--- config.mk ---
export PLATFORM = ihp-sg13g2
export DESIGN_NAME = video_fb
export DESIGN_NICKNAME = d
export VERILOG_FILES = /design/src/rtl/video_fb.sv
export SDC_FILE = /design/constraint.sdc
export NUM_CORES = 2
export LEC_CHECK = 0
export BUFFER_PORTS_ARGS = -buffer_cell sg13g2_buf_1
export CAP_MARGIN = 20
export CORE_MARGIN = 20
export CORE_UTILIZATION = 66
export DETAILED_ROUTE_END_ITERATION = 10
export PLACE_DENSITY_LB_ADDON = 0.3
export SLEW_MARGIN = 30
export SYNTH_ARGS = -nofsm -noshare
export SYNTH_HDL_FRONTEND = slang
export SYNTH_SLANG_ARGS = --single-unit
--- constraint.sdc ---
create_clock -name clk -period 12.05 [get_ports clk]
set_clock_uncertainty 0.15 [all_clocks]
set_input_delay 2.41 -clock clk [delete_from_list [all_inputs] [get_ports clk]]
set_output_delay 2.41 -clock clk [all_outputs]
set_load 0.05 [all_outputs]
--- src/rtl/video_fb.sv ---
// video_fb: framebuffer scan-out. Programmable raster timing plus a burst fetch engine feeding a line FIFO.
// Latency: sync/de/rgb are registered, 1 clk after the ce cycle that produced them; fetch runs every clk.
// Backpressure: a burst is requested only when the FIFO has room for it; an empty FIFO at a pixel pop sets underflow.

// video_fb_fifo: generic synchronous FIFO with combinational head-of-queue read and synchronous flush.
// Latency: a pushed word is visible at out_dat on the next clk; pop takes effect on the clk edge.
// Backpressure: pushes while full are dropped (callers reserve space); pops while empty are ignored.
module video_fb_fifo #(
  parameter int W     = 32,
  parameter int DEPTH = 64,
  localparam int AW   = $clog2(DEPTH),
  localparam int CW   = $clog2(DEPTH + 1)
) (
  input  logic          clk,
  input  logic          reset,
  input  logic          flush,
  input  logic          in_vld,
  input  logic [W-1:0]  in_dat,
  input  logic          out_rdy,
  output logic          out_vld,
  output logic [W-1:0]  out_dat,
  output logic [CW-1:0] count
);

  localparam logic [CW-1:0] FULL_CNT = CW'(DEPTH);

  logic [W-1:0]  mem [DEPTH];
  logic [AW-1:0] wr_ptr;
  logic [AW-1:0] rd_ptr;
  logic          push;
  logic          pop;

  assign out_vld = (count != '0);
  assign out_dat = mem[rd_ptr];
  assign push    = in_vld && (count != FULL_CNT);
  assign pop     = out_rdy && out_vld;

  // Storage array; no reset needed, validity is tracked by count.
  always_ff @(posedge clk) begin
    if (push && !flush) mem[wr_ptr] <= in_dat;
  end

  // Pointer and occupancy tracking; flush wins over any push/pop in the same clk.
  always_ff @(posedge clk or posedge reset) begin
    if (reset) begin
      wr_ptr <= '0;
      rd_ptr <= '0;
      count  <= '0;
    end else if (flush) begin
      wr_ptr <= '0;
      rd_ptr <= '0;
      count  <= '0;
    end else begin
      if (push) wr_ptr <= wr_ptr + 1'b1;
      if (pop)  rd_ptr <= rd_ptr + 1'b1;
      case ({push, pop})
        2'b10:   count <= count + 1'b1;
        2'b01:   count <= count - 1'b1;
        default: count <= count;
      endcase
    end
  end

endmodule

// video_fb: raster timing generator, burst fetch FSM and pixel unpacker around a line FIFO.
// Latency: hsync/vsync/de/rgb reflect the counters of the previous ce cycle (1 clk); frame_start is 1 clk after the restart ce cycle.
// Backpressure: rd_req is held with a stable rd_addr until rd_ack; bursts start only when BURST words of FIFO space are free.
module video_fb #(
  parameter int CORDW      = 11,
  parameter int H_RES      = 640,
  parameter int H_FP       = 16,
  parameter int H_SYNC     = 96,
  parameter int H_BP       = 48,
  parameter int V_RES      = 480,
  parameter int V_FP       = 10,
  parameter int V_SYNC     = 2,
  parameter int V_BP       = 33,
  parameter bit HS_POL     = 1'b0,
  parameter bit VS_POL     = 1'b0,
  parameter int ADDR_W     = 24,
  parameter int FIFO_DEPTH = 64,
  parameter int BURST      = 8
) (
  input  logic              clk,
  input  logic              reset,
  input  logic              ce,
  input  logic [ADDR_W-1:0] base_addr,
  input  logic              mode,
  output logic              rd_req,
  output logic [ADDR_W-1:0] rd_addr,
  input  logic              rd_ack,
  input  logic              rd_valid,
  input  logic [31:0]       rd_data,
  output logic              hsync,
  output logic              vsync,
  output logic              de,
  output logic [15:0]       rgb,
  output logic              frame_start,
  output logic              underflow
);

  localparam int H_TOTAL = H_RES + H_FP + H_SYNC + H_BP;
  localparam int V_TOTAL = V_RES + V_FP + V_SYNC + V_BP;
  localparam int CNT_W   = $clog2(FIFO_DEPTH + 1);
  localparam int BEAT_W  = $clog2(BURST + 1);

  localparam logic [CORDW-1:0]  H_LAST    = CORDW'(H_TOTAL - 1);
  localparam logic [CORDW-1:0]  V_LAST    = CORDW'(V_TOTAL - 1);
  localparam logic [CORDW-1:0]  H_ACT     = CORDW'(H_RES);
  localparam logic [CORDW-1:0]  V_ACT     = CORDW'(V_RES);
  localparam logic [CORDW-1:0]  HS_BEG    = CORDW'(H_RES + H_FP);
  localparam logic [CORDW-1:0]  HS_END    = CORDW'(H_RES + H_FP + H_SYNC);
  localparam logic [CORDW-1:0]  VS_BEG    = CORDW'(V_RES + V_FP);
  localparam logic [CORDW-1:0]  VS_END    = CORDW'(V_RES + V_FP + V_SYNC);
  localparam logic [ADDR_W-1:0] WORDS_565 = ADDR_W'(H_RES * V_RES / 2);
  localparam logic [ADDR_W-1:0] WORDS_332 = ADDR_W'(H_RES * V_RES / 4);
  localparam logic [ADDR_W-1:0] BURST_A   = ADDR_W'(BURST);
  localparam logic [CNT_W-1:0]  FILL_MAX  = CNT_W'(FIFO_DEPTH - BURST);
  localparam logic [BEAT_W-1:0] LAST_BEAT = BEAT_W'(BURST - 1);

  typedef enum logic [1:0] {IDLE, REQ, DATA} state_t;

  // Raster position
  logic [CORDW-1:0] hcnt;
  logic [CORDW-1:0] vcnt;
  logic             hs_on;
  logic             vs_on;
  logic             de_c;
  logic             restart_evt;

  // Fetch engine
  state_t            state;
  logic              restart_pend;
  logic [ADDR_W-1:0] base_q;
  logic              mode_q;
  logic [ADDR_W-1:0] offset;
  logic [ADDR_W-1:0] frame_words;
  logic [BEAT_W-1:0] beat_cnt;
  logic              flush;

  // Line FIFO
  logic              push_vld;
  logic              fifo_out_vld;
  logic [31:0]       fifo_out_dat;
  logic              pop_rdy;
  logic [CNT_W-1:0]  fifo_count;

  // Pixel unpacker
  logic [31:0]       sh_dat;
  logic [1:0]        sh_cnt;
  logic              need_word;
  logic [31:0]       src_dat;
  logic [31:0]       sh_nxt;
  logic [1:0]        cnt_nxt;
  logic [15:0]       pix_dat;

  function automatic logic [15:0] rgb332_to_565(input logic [7:0] p);
    return {p[7:5], p[7:6], p[4:2], p[4:2], p[1:0], p[1:0], p[1]};
  endfunction

  assign hs_on       = (hcnt >= HS_BEG) && (hcnt < HS_END);
  assign vs_on       = (vcnt >= VS_BEG) && (vcnt < VS_END);
  assign de_c        = (hcnt < H_ACT) && (vcnt < V_ACT);
  assign restart_evt = ce && (hcnt == '0) && (vcnt == V_ACT);

  assign frame_words = mode_q ? WORDS_332 : WORDS_565;
  assign flush       = (state == IDLE) && restart_pend;
  // Beats belonging to a burst interrupted by a restart are consumed but not stored.
  assign push_vld    = (state == DATA) && rd_valid && !restart_pend;

  // A new word is needed at the first pixel of each packed word.
  assign need_word = ce && de_c && (sh_cnt == 2'd0);
  assign pop_rdy   = need_word;
  assign src_dat   = (sh_cnt != 2'd0) ? sh_dat : (fifo_out_vld ? fifo_out_dat : 32'h0);
  assign pix_dat   = mode_q ? rgb332_to_565(src_dat[7:0]) : src_dat[15:0];
  assign sh_nxt    = mode_q ? {8'h00, src_dat[31:8]} : {16'h0000, src_dat[31:16]};
  assign cnt_nxt   = (sh_cnt != 2'd0) ? (sh_cnt - 2'd1) : (mode_q ? 2'd3 : 2'd1);

  video_fb_fifo #(
    .W     (32),
    .DEPTH (FIFO_DEPTH)
  ) u_line_fifo (
    .clk     (clk),
    .reset   (reset),
    .flush   (flush),
    .in_vld  (push_vld),
    .in_dat  (rd_data),
    .out_rdy (pop_rdy),
    .out_vld (fifo_out_vld),
    .out_dat (fifo_out_dat),
    .count   (fifo_count)
  );

  // Horizontal/vertical counters; advance only on pixel-enable cycles.
  always_ff @(posedge clk or posedge reset) begin
    if (reset) begin
      hcnt <= '0;
      vcnt <= V_ACT;
    end else if (ce) begin
      if (hcnt == H_LAST) begin
        hcnt <= '0;
        vcnt <= (vcnt == V_LAST) ? '0 : vcnt + 1'b1;
      end else begin
        hcnt <= hcnt + 1'b1;
      end
    end
  end

  // Registered sync/enable outputs and the frame restart pulse.
  always_ff @(posedge clk or posedge reset) begin
    if (reset) begin
      hsync       <= ~HS_POL;
      vsync       <= ~VS_POL;
      de          <= 1'b0;
      frame_start <= 1'b0;
    end else begin
      frame_start <= restart_evt;
      if (ce) begin
        hsync <= hs_on ? HS_POL : ~HS_POL;
        vsync <= vs_on ? VS_POL : ~VS_POL;
        de    <= de_c;
      end
    end
  end

  // Fetch FSM: applies pending restarts in IDLE, issues bursts, counts beats; never abandons an accepted burst.
  always_ff @(posedge clk or posedge reset) begin
    if (reset) begin
      state        <= IDLE;
      rd_req       <= 1'b0;
      rd_addr      <= '0;
      offset       <= '0;
      beat_cnt     <= '0;
      base_q       <= '0;
      mode_q       <= 1'b0;
      restart_pend <= 1'b1;
    end else begin
      case (state)
        IDLE: begin
          if (restart_pend) begin
            restart_pend <= 1'b0;
            base_q       <= base_addr;
            mode_q       <= mode;
            offset       <= '0;
          end else if ((offset < frame_words) && (fifo_count <= FILL_MAX)) begin
            state   <= REQ;
            rd_req  <= 1'b1;
            rd_addr <= base_q + offset;
          end
        end
        REQ: begin
          if (rd_ack) begin
            state    <= DATA;
            rd_req   <= 1'b0;
            beat_cnt <= '0;
          end
        end
        DATA: begin
          if (rd_valid) begin
            if (beat_cnt == LAST_BEAT) begin
              state  <= IDLE;
              offset <= offset + BURST_A;
            end else begin
              beat_cnt <= beat_cnt + 1'b1;
            end
          end
        end
        default: state <= IDLE;
      endcase
      // A restart arriving in the same clk as a restart being applied stays pending.
      if (restart_evt) restart_pend <= 1'b1;
    end
  end

  // Pixel unpacker: LSB-first pixels from the FIFO head; empty FIFO yields black and flags underflow.
  always_ff @(posedge clk or posedge reset) begin
    if (reset) begin
      sh_dat    <= '0;
      sh_cnt    <= 2'd0;
      rgb       <= 16'h0000;
      underflow <= 1'b0;
    end else begin
      if (flush) begin
        sh_cnt <= 2'd0;
      end else if (ce && de_c) begin
        sh_dat <= sh_nxt;
        sh_cnt <= cnt_nxt;
      end
      if (need_word && !fifo_out_vld) underflow <= 1'b1;
      if (ce) rgb <= de_c ? pix_dat : 16'h0000;
    end
  end

endmodule

==> results.txt <==
Complex-gate fraction of the synthesized area -> 1.73%
Final Wtd Congestion -> 0.474
# setup viols final -> 0
Die width -> 574 microns
Total GRT Usage -> 14.6%
Vias -> 62.6k
Overflow after GRT -> 0
Maximum vdd drop -> 1510 uV
RSZ-0062 raised after global routing -> no
Placed insts -> 9061
Seq/Total Area, Yosys -> 57.7%
Worst slew margin -> 64.5%
Ranking of synthesized cells by area -> dfrbpq_1 (58%), mux2_1 (21%), mux4_1 (12%)
Syn avg cell area -> 27.4 sq um
XOR/XNOR share of the synthesized area -> 0.648%
Post-route antenna net violation count -> 0
Initial antenna violation count -> 0
Die ar. -> 0.329 sq mm
Finished Cell Area -> 0.220 sq mm
Placed inst area -> 0.202 sq mm
Power per cell area -> 108 mW/mm^2
Final-layout fill cell count -> 9212
Well Taps -> 0
Post-Syn Instances -> 6856
Synth Warn # -> 1
Max-fanout violation count -> 1
Nets -> 9483
Hold Buf Count CTS -> 0
DR iter-0 viols -> 3453
Diode count -> 0
Max frequency -> 181 MHz
Maxcap violations -> 0
Synth Cell Area -> 0.188 sq mm
Largest net degree at the start of global routing -> 17
WL/cell -> 40.4 microns
Skew-Pair Late Insertion Delay -> 0.46 ns
CTS Buf Count -> 358
Tcrit/Tclk final -> 45.8%
Worst Hold Class -> reg2reg
CTS Root Cell -> buf_16
Vias per inst -> 6.62
CTS resizes -> 0
Pins Over Slew Limit -> 0
Setup repair bufs after CTS -> 0
Initial Util -> 66.6%
Most common flop cell mapped by yosys -> dfrbpq_1
Worst-path clk slew -> 0.02 ns
DRT Pass-1 Iters -> 5
Final Util -> 78.1%
Hold slack final -> 0.128 ns
Worst slew pin tran -> 0.890 ns
Post-layout min period -> 5.52 ns
Simple-Gate Fraction of Synth Area -> 2.45%
Vias in the first global route -> 66.2k
Lkg Pwr -> 5640 nW
Share of layout cells above drive strength 1 -> 4.35%
I/O Buffers -> 107
Largest family of logic cells by synthesized area -> multiplexers
Area leader, netlist -> dfrbpq_1
Layout area overhead -> 17.2%
H-tree Lvls -> 6
Synth top area share -> 57.7%
Io pins -> 108
HPWL after DPL -> 277 mm
TritonCTS clock tree -> done
Most common cell after layout, fill and taps aside -> dfrbpq_1
Critical Path Start Type -> input port
CP Max Fanout -> 8
Site Rows -> 140
Setup_tns -> 0 ns
Required time of the critical path -> 12.23 ns
Routed WL -> 382 mm
Hold Vio Cnt, Final -> 0
Yosys reg bits -> 2214
Mux cell area share after synthesis -> 33.0%
Yosys cell types -> 36
Critical path class -> in2reg
First-pass GRT wire length -> 557 mm
CTS max path bufs -> 4
Clock sink count -> 2214
Post-route DRC -> 0
Most frequent cells in the layout -> dfrbpq_1 (2214), mux2_1 (2160), tiehi (2048), buf_1 (1011), mux4_1 (602)
Die Y -> 574 microns
Fin cells -> 9463
Failing checks -> fanout limit
Crit path DAT -> 5.70 ns
Crit path capture type -> register
Status -> finished with violations
Core Footprint -> 0.282 sq mm
[metrics by stage]
step	setup slack [ns]	total power [mW]
after global placement	6.26	16.5
after CTS	6.79	23.7
after floorplan	6.46	15.5
after global routing	6.56	24.2
final	6.53	23.8
after detailed placement	6.21	16.6
[where the power goes]
part	switching, mW	total [mW]	internal, mW
clock	2.31	7.16	4.84
combinational	1.94	4.87	2.92
sequential	0.408	11.7	11.3
[worst max-delay path, stage by stage]
cell and delay, ns:
buf_1 0.11, nand4_1 0.39, buf_1 0.28, nor2_1 0.13, nand3b_1 0.39, nor2_1 0.72, buf_1 0.39, buf_1 0.33
buf_1 0.31, mux2_1 0.23
[state kept, by name, summed over array words and instances (netlist names)]
name / flops
vcnt: 11
base_q: 24
state: 2
sh_dat: 24
sh_cnt: 2
offset: 21
vsync: 1
de: 1
hcnt: 11
u_line_fifo.rd_ptr: 6
restart_pend: 1
frame_start: 1
rd_addr: 24
hsync: 1
mode_q: 1
u_line_fifo.wr_ptr: 6
u_line_fifo.count: 7
rgb: 16
u_line_fifo.mem: 2048
rd_req: 1
beat_cnt: 4
underflow: 1
[Yosys cell counts, drive strengths merged, types with 5 or more instances]
cell type and n:
xor2 26, inv 63, nor3 19, mux2 2160, a21oi 101, nand4 15, dfrbpq 2214, a21o 16
o21ai 156, and3 8, and4 5, nor2b 36, nand3 35, nor4 10, or2 17, nand3b 9
mux4 602, xnor2 58, nand2b 40, nand2 155, a22oi 40, a221oi 20, nor2 162, and2 28
or4 5, buf 853
[routing by layer]
layer	GRT usage [%]	wire length [microns]	vias to the layer above
Metal4	0.400	12000	32
Metal5	0.179	1340	-
Metal2	34.8	197000	30489
Metal1	-	-	30489
Metal3	24.0	172000	1614
[worst paths after layout]
check	start	endpoint	slack [ns]	cells after the start
worst max-delay path	rd_valid	u_line_fifo.mem[21][22]	6.53	10
min in group asynchronous	reset	vcnt[7]	2.17	2
worst max register to register	u_line_fifo.rd_ptr[0]	sh_dat[8]	7.54	13
max in group asynchronous	reset	rd_addr[15]	8.27	7
worst min-delay path	rd_addr[5]	rd_addr[5]	0.13	2
worst min register to register	rd_addr[5]	rd_addr[5]	0.13	2
[cell type report]
type	count	area, sq um	share of cell area [%]
repair buffers	1011	7340	3.33
inverters	63	343	0.156
multi-input cells	3725	71200	32.3
flip-flops and latches	2214	108000	49.2
tie cells	2048	14900	6.74
clock buffers	401	18200	8.25
clock inverters	1	7.26	0.00329
[cells by family after synthesis]
logic type | count (synthesis)
AOI/OAI and AO/OA | 333
xor gates and xnor gates | 84
buffers and inverters | 916
DFF | 2214
muxes | 2762
other | 1
and+or+nand+nor | 546
Note: power is estimated with default switching activity, not from simulation.
